File: src/rtl/multi_control_sequencer_n.sv
`default_nettype none
// ============================================================================
// Module   : multi_control_sequencer_n
// Brief    : N-channel power/enable sequencer. Brings ctrl[0..N_CH-1] up in
//            order, each stage gated by its ack, with per-stage timeout,
//            bounded full-sequence retries, reverse-order shutdown and a
//            latched fault with the offending channel number.
// Revision : 1.0 - initial release
// ============================================================================
module multi_control_sequencer_n #(
    parameter int N_CH      = 3,
    parameter int TIMEOUT   = 16,
    parameter int MAX_RETRY = 2
) (
    input  logic                                  clk,
    input  logic                                  rst,
    input  logic                                  start,
    input  logic                                  stop,
    input  logic                                  fault_clr,
    input  logic [N_CH-1:0]                       ack,
    output logic [N_CH-1:0]                       ctrl,
    output logic                                  normal_start,
    output logic                                  busy,
    output logic                                  fault,
    output logic [((N_CH > 1) ? $clog2(N_CH) : 1)-1:0] fault_ch,
    output logic [2:0]                            retry_cnt
);

    localparam int c_CHW = (N_CH > 1) ? $clog2(N_CH) : 1;
    localparam int c_TW  = $clog2(TIMEOUT) + 1;

    localparam logic [2:0] c_ST_IDLE  = 3'd0;
    localparam logic [2:0] c_ST_STAGE = 3'd1;
    localparam logic [2:0] c_ST_RUN   = 3'd2;
    localparam logic [2:0] c_ST_SHDN  = 3'd3;
    localparam logic [2:0] c_ST_FAULT = 3'd4;

    // What to do once shutdown has cleared ctrl[0]
    localparam logic [1:0] c_PD_IDLE  = 2'd0;
    localparam logic [1:0] c_PD_RETRY = 2'd1;
    localparam logic [1:0] c_PD_FAULT = 2'd2;

    localparam logic [c_CHW-1:0] c_IDX_LAST = c_CHW'(N_CH - 1);
    localparam logic [c_TW-1:0]  c_TMO      = c_TW'(TIMEOUT - 1);
    localparam logic [c_TW-1:0]  c_TMAX     = '1;
    localparam logic [2:0]       c_RMAX     = 3'(MAX_RETRY);

    logic [2:0]       r_state, w_state_nxt;
    logic [c_CHW-1:0] r_idx, w_idx_nxt;
    logic [1:0]       r_pend, w_pend_nxt;
    logic [c_TW-1:0]  r_timer, w_timer_nxt;
    logic             r_start_q;
    logic [2:0]       w_retry_nxt;
    logic [c_CHW-1:0] w_fault_ch_nxt;
    logic [N_CH-1:0]  w_ctrl_nxt;
    logic             w_busy_nxt, w_fault_nxt, w_normal_nxt;

    logic             w_start_rise, w_ack_k;
    logic             w_drop_any, w_low_any;
    logic [c_CHW-1:0] w_drop_ch, w_low_ch;

    assign w_start_rise = start & ~r_start_q;
    assign w_ack_k      = ack[r_idx];

    // Lowest low ack overall (RUN check) and lowest low ack below current stage
    always_comb begin
        w_drop_any = 1'b0;
        w_drop_ch  = '0;
        w_low_any  = 1'b0;
        w_low_ch   = '0;
        for (int j = N_CH - 1; j >= 0; j--) begin
            if (!ack[j]) begin
                w_low_any = 1'b1;
                w_low_ch  = c_CHW'(j);
                if (j < int'(r_idx)) begin
                    w_drop_any = 1'b1;
                    w_drop_ch  = c_CHW'(j);
                end
            end
        end
    end

    // State register plus registered outputs taken from the next-state decode
    always_ff @(posedge clk) begin
        if (rst) begin
            r_state      <= c_ST_IDLE;
            r_idx        <= '0;
            r_pend       <= c_PD_IDLE;
            r_timer      <= '0;
            r_start_q    <= 1'b0;
            retry_cnt    <= 3'd0;
            fault_ch     <= '0;
            ctrl         <= '0;
            busy         <= 1'b0;
            fault        <= 1'b0;
            normal_start <= 1'b0;
        end else begin
            r_state      <= w_state_nxt;
            r_idx        <= w_idx_nxt;
            r_pend       <= w_pend_nxt;
            r_timer      <= w_timer_nxt;
            r_start_q    <= start;
            retry_cnt    <= w_retry_nxt;
            fault_ch     <= w_fault_ch_nxt;
            ctrl         <= w_ctrl_nxt;
            busy         <= w_busy_nxt;
            fault        <= w_fault_nxt;
            normal_start <= w_normal_nxt;
        end
    end

    // Next-state decode; priority ack-drop > timeout > stop > ack advance
    always_comb begin
        w_state_nxt    = r_state;
        w_idx_nxt      = r_idx;
        w_pend_nxt     = r_pend;
        w_timer_nxt    = r_timer;
        w_retry_nxt    = retry_cnt;
        w_fault_ch_nxt = fault_ch;
        case (r_state)
            c_ST_IDLE: begin
                if (w_start_rise) begin
                    w_state_nxt = c_ST_STAGE;
                    w_idx_nxt   = '0;
                    w_timer_nxt = '0;
                    w_retry_nxt = 3'd0;
                end
            end
            c_ST_STAGE: begin
                if (w_drop_any) begin
                    w_state_nxt    = c_ST_FAULT;
                    w_fault_ch_nxt = w_drop_ch;
                end else if (!w_ack_k && (r_timer == c_TMO)) begin
                    w_state_nxt    = c_ST_SHDN;
                    w_fault_ch_nxt = r_idx;
                    if (retry_cnt < c_RMAX) begin
                        w_retry_nxt = retry_cnt + 3'd1;
                        w_pend_nxt  = c_PD_RETRY;
                    end else begin
                        w_pend_nxt  = c_PD_FAULT;
                    end
                end else if (stop) begin
                    w_state_nxt = c_ST_SHDN;
                    w_pend_nxt  = c_PD_IDLE;
                end else if (w_ack_k) begin
                    w_timer_nxt = '0;
                    if (r_idx == c_IDX_LAST) begin
                        w_state_nxt = c_ST_RUN;
                    end else begin
                        w_idx_nxt = r_idx + 1'b1;
                    end
                end else if (r_timer != c_TMAX) begin
                    w_timer_nxt = r_timer + 1'b1;
                end
            end
            c_ST_RUN: begin
                if (w_low_any) begin
                    w_state_nxt    = c_ST_FAULT;
                    w_fault_ch_nxt = w_low_ch;
                end else if (stop) begin
                    w_state_nxt = c_ST_SHDN;
                    w_idx_nxt   = c_IDX_LAST;
                    w_pend_nxt  = c_PD_IDLE;
                end
            end
            c_ST_SHDN: begin
                if (r_idx != '0) begin
                    w_idx_nxt = r_idx - 1'b1;
                end else begin
                    case (r_pend)
                        c_PD_RETRY: begin
                            w_state_nxt = c_ST_STAGE;
                            w_timer_nxt = '0;
                        end
                        c_PD_FAULT: w_state_nxt = c_ST_FAULT;
                        default:    w_state_nxt = c_ST_IDLE;
                    endcase
                end
            end
            c_ST_FAULT: begin
                if (fault_clr) begin
                    w_state_nxt    = c_ST_IDLE;
                    w_fault_ch_nxt = '0;
                end
            end
            default: w_state_nxt = c_ST_IDLE;
        endcase
    end

    // Output decode from the next state so outputs line up with the state change
    always_comb begin
        w_ctrl_nxt   = '0;
        w_busy_nxt   = 1'b0;
        w_fault_nxt  = 1'b0;
        w_normal_nxt = 1'b0;
        case (w_state_nxt)
            c_ST_STAGE: begin
                w_busy_nxt = 1'b1;
                for (int i = 0; i < N_CH; i++) begin
                    w_ctrl_nxt[i] = (i <= int'(w_idx_nxt));
                end
            end
            c_ST_RUN: begin
                w_busy_nxt   = 1'b1;
                w_normal_nxt = 1'b1;
                w_ctrl_nxt   = '1;
            end
            c_ST_SHDN: begin
                w_busy_nxt = 1'b1;
                for (int i = 0; i < N_CH; i++) begin
                    w_ctrl_nxt[i] = (i < int'(w_idx_nxt));
                end
            end
            c_ST_FAULT: w_fault_nxt = 1'b1;
            default: ;
        endcase
    end

endmodule
`default_nettype wire

File: config.mk
export PLATFORM = asap7
export DESIGN_NAME = multi_control_sequencer_n
export DESIGN_NICKNAME = d
export VERILOG_FILES = /design/src/rtl/multi_control_sequencer_n.sv
export SDC_FILE = /design/constraint.sdc
export NUM_CORES = 1
export LEC_CHECK = 0
export BUFFER_PORTS_ARGS = -buffer_cell BUFx2_ASAP7_75t_R
export CORE_MARGIN = 1
export CORE_UTILIZATION = 58
export CORNER = BC
export DETAILED_ROUTE_END_ITERATION = 7
export PLACE_DENSITY_LB_ADDON = 0.1
export SYNTH_ARGS = -nofsm -noshare
export SYNTH_HDL_FRONTEND = slang
export SYNTH_SLANG_ARGS = --single-unit
export TNS_END_PERCENT = 10
File: constraint.sdc
# times in ps, capacitances in fF
create_clock -name clk -period 285 [get_ports clk]
set_clock_uncertainty 15 [all_clocks]
set_input_delay 0 -clock clk [delete_from_list [all_inputs] [get_ports clk]]
set_output_delay 0 -clock clk [all_outputs]
set_load 0.5 [all_outputs]
==> run_results.csv, run 1 <==
group,metric,value,unit
clock_network,numCtsBuffers,3,
die,dieArea,66.7,sq um
routing,vias,1672,
worst_setup_path,critPathMaxStageDelay,63,ps
worst_setup_path,r2r_start,"r_idx[0]$_SDFF_PP0_",
timing,min_period,255,ps
layout,layoutNonFillerInstCount,259,
pwr,p_comb_share,26.7,%
pwr,switching_share,30.4,%
worst_setup_path,crit_path_cell_trace,"AND2x2 -> AO21x1 -> AOI211x1 -> OA22x2 -> AND4x1 -> BUFx2 -> OA21x2 -> BUFx2",
logic_synthesis,synth_nets,189,
die,die_h,8.17,um
logic_synthesis,syn_avg_cell_area,0.122,sq um
pwr,switchingPower,78.4,uW
logic_synthesis,ys.flop_type,"DFFHQNx1",
logic_synthesis,syn-instance-count,181,
routing,wl_m4,38,um
grt,grtUsageTotal,7.74,%
pwr,p_int,180,uW
routing,firstDrtPassIters,4,
worst_hold_path,min_from,"stop",
worst_setup_path,cp.required,302,ps
timing,setup_viol,0,
worst_setup_path,cp_max_fo,11,
worst_setup_path,start_kind,"flip-flop",
die,coreArea,36.2,sq um
pwr,power.density,10100,nW/um^2
routing,wl_m2,149,um
grt,grt_max_degree,13,
clock_network,cts_setup_buffers,0,
worst_hold_path,hp-class,"in2reg",
logic_synthesis,ys_warn_count,1,
logic_synthesis,synth_async_sr_flop_share,0,%
routing,drt_first_iter_violations,35,
worst_setup_path,critPathArrivalTime,272,ps
pwr,p_leak,0.0160,uW
clock_network,cts_root_buf,"BUFx2",
timing,hold_viol,0,
die,rows,22,
grt,grt_pass1_vias,1593,
timing,grt_setup_unrepaired,"no",
placed_design,place_inst,236,
worst_setup_path,critPathBufInv,2,
grt,grt_overflow_total,0,
clock_network,clk_pin_slew,28,ps
routing,wl_per_cell,1.54,um
worst_hold_path,hold_end,"r_idx[1]$_SDFF_PP0_",
timing,slew_viol_final,0,
logic_synthesis,synth_area,22.1,sq um
worst_setup_path,critical_path_class,"reg2reg",
timing,finalCritPeriodShare,89.4,%
placed_design,hpwl,303,um
timing,timing.setup.tns,0,ps
logic_synthesis,ys_ff_latch,23,
timing,worst_slew_pin_slew,77.8,ps
grt,grt_pass1_wl,683,um
routing,drc,0,
worst_setup_path,endpoint_kind,"flip-flop",
layout,final_nets,224,
clock_network,cts_tree,"done",
worst_setup_path,crit_top_cell,"BUFx2",
pwr,ir_drop,3.29,mV
layout,drive_gt1_share,42.3,%
placed_design,portBuffers,18,
outcome,outcome,"finished, final reports clean",
routing,wirelength,400,um
routing,via_per_inst,6.46,
layout,diodes,0,
die,start_util,60.9,%
worst_setup_path,slowest_stage,"DFFHQNx1",
pwr,seqPwrFrac,51.3,%
worst_setup_path,r2r_setup_slack,30,ps
placed_design,gp_congestion,0.515,
timing,relSlewSlack,75.7,%
timing,whs,2.44,ps
logic_synthesis,synth.distinct_cells,35,
clock_network,cts_sinks,23,
logic_synthesis,synth_seq_area_share,30.4,%
clock_network,clk_latency,36,ps
die,io_pins,19,
layout,area_growth,15.5,%
clock_network,h-tree-depth,1,
pwr,pwr-share-clk,22.0,%
worst_setup_path,r2r.worst_path.cells,8,
worst_setup_path,r2r-end,"fault_ch[1]$_SDFFE_PP0P_",
worst_setup_path,cp-startpoint,"r_idx[0]$_SDFF_PP0_",
routing,wl_m3,197,um
clock_network,clockBufferDepth,2,
worst_hold_path,hold_depth,5,
die,chipWidth,8.17,um
routing,ant_nets,0,
timing,max_freq,3920,MHz
job,maxCapViolCount,0,
worst_setup_path,crit_family,"compound AO/OA/AOI/OAI gates",
==> metal layers <==
metal,up-vias,part of all wire [%],track usage [%]
M1,694,-,-
M2,868,37,17.1
M3,96,49,16.1
M4,14,9.5,1.67
M5,0,3.5,2.66
M6,0,0,0
M7,-,0,0
==> cell usage after synthesis, drive strengths merged, types with 2 or more instances <==
master / n / area (sq um)
AND2: 13 / 1.14
AND3: 13 / 1.14
AND4: 2 / 0.204
AO21: 10 / 0.904
AO32: 2 / 0.233
AOI21: 8 / 0.933
AOI211: 4 / 0.700
BUF: 8 / 0.933
DFFHQN: 23 / 6.71
INV: 26 / 1.18
NAND2: 10 / 0.933
NAND3: 2 / 0.321
NOR2: 7 / 0.612
OA21: 15 / 1.53
OA211: 4 / 0.467
OA31: 2 / 0.437
OAI21: 6 / 0.700
OAI22: 2 / 0.292
OR2: 5 / 0.437
OR3: 10 / 0.919
OR4: 2 / 0.204
==> how the worst max path moves through the flow <==
stage	to	slack (ps)	depth (start not counted)
2_1_floorplan	r_timer[3]$_SDFFE_PP0P_	70	7
3_3_place_gp	ctrl[2]$_SDFF_PP0_	49	6
3_5_place_dp	ctrl[2]$_SDFF_PP0_	44	6
4_1_cts	fault_ch[1]$_SDFFE_PP0P_	30	8
5_1_grt	fault_ch[1]$_SDFFE_PP0P_	22	8
6_report	fault_ch[1]$_SDFFE_PP0P_	30	8
==> worst register-to-register path, stage by stage (launching register included) <==
cell and delay [ps]:
DFFHQNx1 63, AND2x2 28, AO21x1 23, AOI211x1 26
OA22x2 31, AND4x1 23, BUFx2 13, OA21x2 15
BUFx2 13
==> registers in the layout, indices dropped and copies added, names as in the netlist <==
name and flops:
r_timer 5, ctrl 3, retry_cnt 3, fault_ch 2, r_idx 2, r_pend 2, r_state 2, busy 1
fault 1, normal_start 1, r_start_q 1
==> power groups by stage <==
stage,logic (uW),registers (uW),clock network [uW]
CTS,68.9,133,58.4
floorplan,57.7,135,0
finish,68.9,132,56.7
global route,72.3,133,60.4
detailed placement,64.3,137,0
global placement,63.5,137,0
==> area by class of cell <==
class,count,area (sq um)
clock buffer,4,0.292
fill,200,10.7
inverter,26,1.18
multi-input combinational,124,13.3
sequential,23,6.71
tap,44,1.28
timing repair buffer,38,2.78
==> cells in the final DEF, fill, tap and decap left out, drive strengths merged <==
| cell type | count |
|---|---|
| AND2 | 13 |
| AND3 | 13 |
| AND4 | 2 |
| AND5 | 1 |
| AO21 | 10 |
| AO211 | 1 |
| AO31 | 1 |
| AO32 | 2 |
| AOI21 | 8 |
| AOI211 | 4 |
| BUF | 42 |
| DFFHQN | 23 |
| INV | 26 |
| NAND2 | 10 |
| NAND3 | 2 |
| NOR2 | 7 |
| OA21 | 15 |
| OA211 | 4 |
| OA22 | 1 |
| OA31 | 2 |
| OA33 | 1 |
| OAI21 | 6 |
| OAI22 | 2 |
| OR2 | 5 |
| OR3 | 10 |
| OR4 | 2 |
| OR5 | 1 |
| XOR2 | 1 |
==> cell families (layout without fill, tap and decap cells) <==
kind of cell | Yosys count | count (layout) | share of synthesized area (%)
AOI/OAI and AO/OA | 57 | 57 | 31.5
xor gates and xnor gates | 1 | 1 | 0.727
buffers and inverters | 34 | 68 | 9.58
DFF | 23 | 23 | 30.4
and+or+nand+nor | 66 | 66 | 27.8
==> per-stage QoR <==
step / worst slack (ps) / cell area, sq um / util, % / total power [uW]
after floorplan: 70.2 / 22.1 / - / 193
after global placement: 48.7 / 23.8 / 65.7 / 201
after detailed placement: 44.3 / 23.8 / 65.7 / 202
after CTS: 30.2 / 25.5 / 70.4 / 260
after global routing: 22.2 / 25.5 / 70.4 / 266
final: 30.1 / 25.5 / 70.4 / 258
==> timing repair <==
action	4_1_cts	5_1_grt
endpoints found under the hold margin	17	0
resized for setup	0	0
hold buffers	19	0
Note: power is estimated with default switching activity, not from simulation.
==> inputs of run 2 (changes only) <==
ABC_AREA = 1   (was default)
CORE_UTILIZATION = 59   (was 58)
==> run 2 against run 1 <==
  * The run now ends with negative hold slack unresolved
  * Register-to-register slack barely moved
  * Fmax rose by 0.55%
  * Global-route usage rose by 0.60 points
  * Synthesized cell count rose by 19%
  * Hold slack got worse by 3.0 ps
  * Critical path type unchanged
  * Largest power group unchanged
==> run_results.csv, run 2 <==
group,metric,value,unit
outcome,outcome,"finished with violations",
outcome,failed_checks,"negative hold slack",
logic_synthesis,ys.flop_type,"DFFHQNx1",
worst_setup_path,cp.required,303,ps
routing,ant_nets,0,
timing,whs,-0.578,ps
timing,relSlewSlack,75.0,%
die,dieArea,71.7,sq um
clock_network,cts_sinks,23,
worst_hold_path,hold_end,"fault_ch[1]$_SDFFE_PP0P_",
timing,setup_viol,0,
die,coreArea,39.9,sq um
timing,slew_viol_final,0,
logic_synthesis,synth_area,24.7,sq um
logic_synthesis,synth_async_sr_flop_share,0,%
logic_synthesis,syn_avg_cell_area,0.115,sq um
timing,timing.setup.tns,0,ps
routing,wirelength,430,um
job,maxCapViolCount,0,
worst_setup_path,critPathBufInv,3,
worst_hold_path,min_from,"ack[0]",
grt,grt_pass1_wl,765,um
layout,layoutNonFillerInstCount,296,
pwr,switchingPower,110,uW
pwr,power.density,11300,nW/um^2
logic_synthesis,ys_warn_count,1,
worst_setup_path,cp_max_fo,11,
worst_setup_path,critPathArrivalTime,271,ps
worst_hold_path,hp-class,"in2reg",
worst_setup_path,slowest_stage,"DFFHQNx1",
timing,max_freq,3940,MHz
routing,wl_m2,158,um
clock_network,clk_latency,37,ps
grt,grt_max_degree,14,
die,die_h,8.47,um
pwr,seqPwrFrac,43.3,%
grt,grtUsageTotal,8.34,%
die,io_pins,19,
layout,drive_gt1_share,29.6,%
worst_setup_path,endpoint_kind,"flip-flop",
die,rows,23,
layout,diodes,0,
placed_design,hpwl,345,um
die,chipWidth,8.47,um
logic_synthesis,synth_nets,223,
grt,grt_pass1_vias,1771,
layout,fillers,218,
timing,hold_viol,1,
logic_synthesis,synth_commonest_cells,"NAND2x1, INVx1, NOR2x1, AOI21x1, DFFHQNx1",
layout,reg.largest.list,"r_timer: 5 flops, ctrl: 3 flops, retry_cnt: 3 flops",
worst_setup_path,r2r-end,"r_timer[2]$_SDFFE_PP0P_",
clock_network,numCtsBuffers,3,
clock_network,cts_setup_buffers,0,
clock_network,cts_root_buf,"BUFx2",
layout,largest_register,"r_timer",
logic_synthesis,synth_seq_area_share,27.2,%
grt,grt_overflow_total,0,
worst_hold_path,hold_depth,6,
clock_network,cts_tree,"done",
worst_setup_path,r2r_start,"r_idx[0]$_SDFF_PP0_",
worst_setup_path,r2r.worst_path.cells,10,
logic_synthesis,synth.top_cell.area_share,27.2,%
routing,drt_first_iter_violations,9,
layout,area_growth,15.9,%
worst_setup_path,critPathMaxStageDelay,74,ps
layout,final_common_cell,"BUFx2",
worst_setup_path,r2r_setup_slack,32,ps
worst_setup_path,start_kind,"flip-flop",
pwr,pwr-share-clk,24.2,%
placed_design,portBuffers,18,
logic_synthesis,syn-instance-count,215,
die,start_util,61.9,%
pwr,switching_share,34.2,%
routing,via_per_inst,6.03,
routing,drc,0,
logic_synthesis,synth.distinct_cells,28,
logic_synthesis,yosys.area.top_type,"DFFHQNx1",
routing,wl_per_cell,1.45,um
placed_design,gp_congestion,0.522,
placed_design,place_inst,275,
routing,firstDrtPassIters,4,
routing,wl_m3,223,um
logic_synthesis,ys_ff_latch,23,
pwr,ir_drop,3.21,mV
layout,largest_register_ffs,5,
clock_network,clockBufferDepth,2,
timing,finalCritPeriodShare,88.9,%
clock_network,h-tree-depth,1,
logic_synthesis,synth_area_leaders,"DFFHQNx1, NAND2x1, AOI21x1",
pwr,p_leak,0.0173,uW
pwr,p_comb_share,32.6,%
worst_setup_path,crit_family,"flip-flops",
layout,final_nets,259,
routing,wl_m4,36,um
logic_synthesis,synth_most_common_cell,"NAND2x1",
clock_network,clk_pin_slew,31,ps
worst_setup_path,crit_path_cell_trace,"AOI21x1 -> AOI21x1 -> INVx1 -> NAND2x1 -> NAND2x1 -> INVx1 -> AND3x2 -> NAND2x1 -> AOI21x1 -> BUFx2",
routing,vias,1786,
timing,min_period,253,ps
timing,worst_slew_pin_slew,80.1,ps
worst_setup_path,critical_path_class,"reg2reg",
pwr,p_int,212,uW
timing,grt_setup_unrepaired,"no",
layout,layout_common_cells,"BUFx2, NAND2x1, INVx1, NOR2x1",
run 2: cell types whose count changed after synthesis, sizes merged, moves of 6 or more:
cell | previous run | this run
AND3 | 13 | 7
AOI21 | 8 | 23
INV | 26 | 38
NAND2 | 10 | 39
NOR2 | 7 | 31
OA21 | 15 | 0
OAI21 | 6 | 14
OR3 | 10 | 2
run 2: kinds of logic after synthesis:
| kind of cell | count (synthesis) | share of synthesized area [%] |
|---|---|---|
| AOI/OAI and AO/OA | 52 | 24.7 |
| xor gates and xnor gates | 2 | 1.30 |
| buffers and inverters | 42 | 8.98 |
| DFF | 23 | 27.2 |
| and+or+nand+nor | 96 | 37.8 |
run 2: stage by stage:
step	setup slack, ps	area [sq um]	hold WS, ps	utilization (%)	power (uW)
after global placement	44.6	26.9	-0.342	67.5	243
final	31.5	28.6	-0.578	71.7	322
after floorplan	65.2	24.7	-12.8	-	228
after CTS	32.2	28.6	0.343	71.7	323
after global routing	21.3	28.6	1.59	71.7	332
after detailed placement	42.6	26.9	-0.228	67.5	244
run 2: worst max-delay path by stage:
| stage | startpoint | to | cells past startpoint |
|---|---|---|---|
| 3_5_place_dp | r_idx[0]$_SDFF_PP0_ | r_timer[3]$_SDFFE_PP0P_ | 9 |
| 5_1_grt | r_idx[0]$_SDFF_PP0_ | r_timer[2]$_SDFFE_PP0P_ | 10 |
| 6_report | r_idx[0]$_SDFF_PP0_ | r_timer[2]$_SDFFE_PP0P_ | 10 |
| 4_1_cts | r_idx[0]$_SDFF_PP0_ | r_timer[2]$_SDFFE_PP0P_ | 10 |
| 3_3_place_gp | r_idx[0]$_SDFF_PP0_ | r_timer[3]$_SDFFE_PP0P_ | 9 |
| 2_1_floorplan | r_state[1]$_SDFF_PP0_ | fault_ch[0]$_SDFFE_PP0P_ | 7 |
run 2: power by group through the flow:
stage / clock network [uW] / logic [uW] / registers (uW)
after floorplan: 0 / 85.3 / 143
after global placement: 0 / 99.2 / 144
after detailed placement: 0 / 100 / 144
after CTS: 78.4 / 105 / 139
after global routing: 81.7 / 110 / 140
final: 78.0 / 105 / 139
run 2: worst register-to-register path, stage delays in order (launching register included):
cell	delay [ps]
DFFHQNx1	74
AOI21x1	22
AOI21x1	23
INVx1	11
NAND2x1	14
NAND2x1	17
INVx1	12
AND3x2	28
NAND2x1	10
AOI21x1	8
BUFx2	15
run 2: final cells by class:
class	count	area, sq um	share of cell area (%)
inverter	38	1.81	6.32
tap	46	1.34	4.69
timing repair buffer	35	2.55	8.91
multi-input combinational	150	15.8	55.1
clock buffer	4	0.452	1.58
sequential	23	6.71	23.4
run 2: repair_timing:
item / CTS / global route
hold buffers: 17 / 0
hold endpoints to repair: 21 / 0
gates resized for setup: 0 / 0
run 2: per-layer routing:
| layer | vias to the layer above | track usage, % | part of all wire [%] |
|---|---|---|---|
| M1 | 749 | - | - |
| M2 | 937 | 18.7 | 37 |
| M3 | 86 | 17.9 | 52 |
| M4 | 14 | 1.50 | 8.4 |
| M5 | 0 | 2.08 | 2.6 |
| M6 | 0 | 0 | 0 |
| M7 | - | 0 | 0 |
==> inputs of run 3 (changes only) <==
CORE_UTILIZATION = 56   (was 59)
==> run 3 against run 2 <==
  * The flow now finishes without violations
  * Sequential share of layout area about the same
  * Clock power is essentially flat
  * Total power grew 0.14%
  * Register-to-register slack better by 6 ps
  * Design area up 0.20%
  * First-iteration DRC count rose to 2.6 times the previous value
  * Critical path depth down 1
  * Clock-buffer cell count did not move
  * Fmax rose by 2.6%
  * Die area up 4.1%
  * Critical endpoint is now r_pend[1]$_SDFFE_PP0P_
  * Largest power group unchanged
==> run_results.csv, run 3 (synthesis results as in run 2) <==
group,metric,value,unit
timing,finalCritPeriodShare,86.7,%
routing,wirelength,446,um
routing,drt_first_iter_violations,23,
outcome,outcome,"finished, final reports clean",
pwr,power.density,11300,nW/um^2
grt,grt_max_degree,14,
worst_setup_path,critPathArrivalTime,262,ps
worst_setup_path,critical_path_class,"reg2reg",
pwr,switching_share,34.3,%
routing,wl_m4,29,um
timing,worst_slew_pin_slew,80.5,ps
routing,wl_m3,239,um
routing,drc,0,
placed_design,gp_congestion,0.519,
timing,setup_viol,0,
die,start_util,57.8,%
die,dieArea,74.6,sq um
routing,via_per_inst,6.01,
layout,area_growth,16.2,%
worst_hold_path,hp-class,"in2reg",
worst_setup_path,endpoint_kind,"flip-flop",
clock_network,clk_pin_slew,31,ps
layout,final_nets,259,
die,chipWidth,8.64,um
grt,grtUsageTotal,7.81,%
timing,timing.setup.tns,0,ps
clock_network,numCtsBuffers,3,
timing,whs,1.08,ps
timing,slew_viol_final,0,
clock_network,h-tree-depth,1,
pwr,pwr-share-clk,24.2,%
placed_design,place_inst,277,
die,die_h,8.64,um
layout,utilization,67.2,%
timing,grt_setup_unrepaired,"no",
routing,wl_per_cell,1.50,um
routing,ant_nets,0,
layout,largest_register_ffs,5,
clock_network,clk_latency,37,ps
die,coreArea,42.7,sq um
worst_setup_path,cp.required,300,ps
layout,layoutNonFillerInstCount,298,
pwr,p_int,212,uW
placed_design,portBuffers,18,
grt,grt_pass1_wl,771,um
timing,relSlewSlack,74.8,%
placed_design,dpl_cell_area,27.0,sq um
clock_network,cts_tree,"done",
die,io_pins,19,
timing,hold_viol,0,
layout,final_cell_area,28.7,sq um
pwr,p_comb_share,32.6,%
layout,drive_gt1_share,29.6,%
layout,layout_common_cells,"BUFx2, NAND2x1, INVx1, NOR2x1",
layout,largest_register,"r_timer",
placed_design,hpwl,353,um
worst_setup_path,cp_max_fo,11,
routing,vias,1790,
clock_network,cts_root_buf,"BUFx2",
clock_network,clockBufferDepth,2,
job,maxCapViolCount,0,
pwr,p_leak,0.0173,uW
timing,max_freq,4050,MHz
routing,firstDrtPassIters,2,
grt,grt_overflow_total,0,
die,rows,24,
pwr,seqPwrFrac,43.2,%
timing,min_period,247,ps
layout,final_common_cell,"BUFx2",
worst_setup_path,r2r_setup_slack,38,ps
clock_network,cts_setup_buffers,0,
pwr,switchingPower,111,uW
pwr,ir_drop,2.23,mV
routing,wl_m2,165,um
worst_setup_path,start_kind,"flip-flop",
grt,grt_pass1_vias,1793,
layout,diodes,0,
layout,reg.largest.list,"r_timer: 5 flops, ctrl: 3 flops, retry_cnt: 3 flops",
clock_network,cts_sinks,23,
## run 3: per-layer routing
layer	global-route usage [%]	vias up	share of wire, %
M7	0	-	0
M6	0	0	0
M5	2.00	0	2.7
M4	1.47	13	6.5
M3	17.9	83	54
M2	15.9	945	37
M1	-	749	-
## run 3: worst paths after layout
kind              cells past startpoint               startpoint                      end
setup / recovery                      9      r_idx[0]$_SDFF_PP0_   r_pend[1]$_SDFFE_PP0P_
setup reg to reg                      9      r_idx[0]$_SDFF_PP0_   r_pend[1]$_SDFFE_PP0P_
hold / removal                        6                      rst   r_pend[0]$_SDFFE_PP0P_
hold reg to reg                       1  r_timer[3]$_SDFFE_PP0P_  r_timer[3]$_SDFFE_PP0P_
## run 3: repair_timing
action / in CTS / in global routing
gates resized for setup: 0 / 0
hold buffers: 17 / 0
hold endpoints to repair: 18 / 0
endpoints found under the setup margin: 0 / 0
## run 3: power groups by stage
stage               Sequential (uW)  Combinational [uW]  Clock [uW]
floorplan                       143                85.3           0
global placement                144                99.4           0
detailed placement              144                 101           0
CTS                             139                 106        78.7
global route                    140                 110        82.4
finish                          139                 105        78.2
## run 3: final cells by class
cell class,count,area (sq um)
Tap cell,48,1.40
Timing Repair Buffer,35,2.55
Sequential cell,23,6.71
Multi-Input combinational cell,150,15.8
Clock buffer,4,0.452
Fill cell,246,14.0
Inverter,38,1.81
## run 3: critical path: stages (launching register included)
cell and delay [ps]:
DFFHQNx1 74, INVx1 28, NAND2x1 15, AOI21x1 12
NOR2x1 16, AND3x1 25, NAND2x1 10, AO21x1 19
AOI21x1 8, BUFx2 15
## run 3: metrics by stage
step / setup WS (ps) / power [uW]
2_1_floorplan: 65.2 / 228
6_report: 37.8 / 323
3_3_place_gp: 45.3 / 243
3_5_place_dp: 42.8 / 245
5_1_grt: 29.4 / 333
4_1_cts: 40.9 / 324
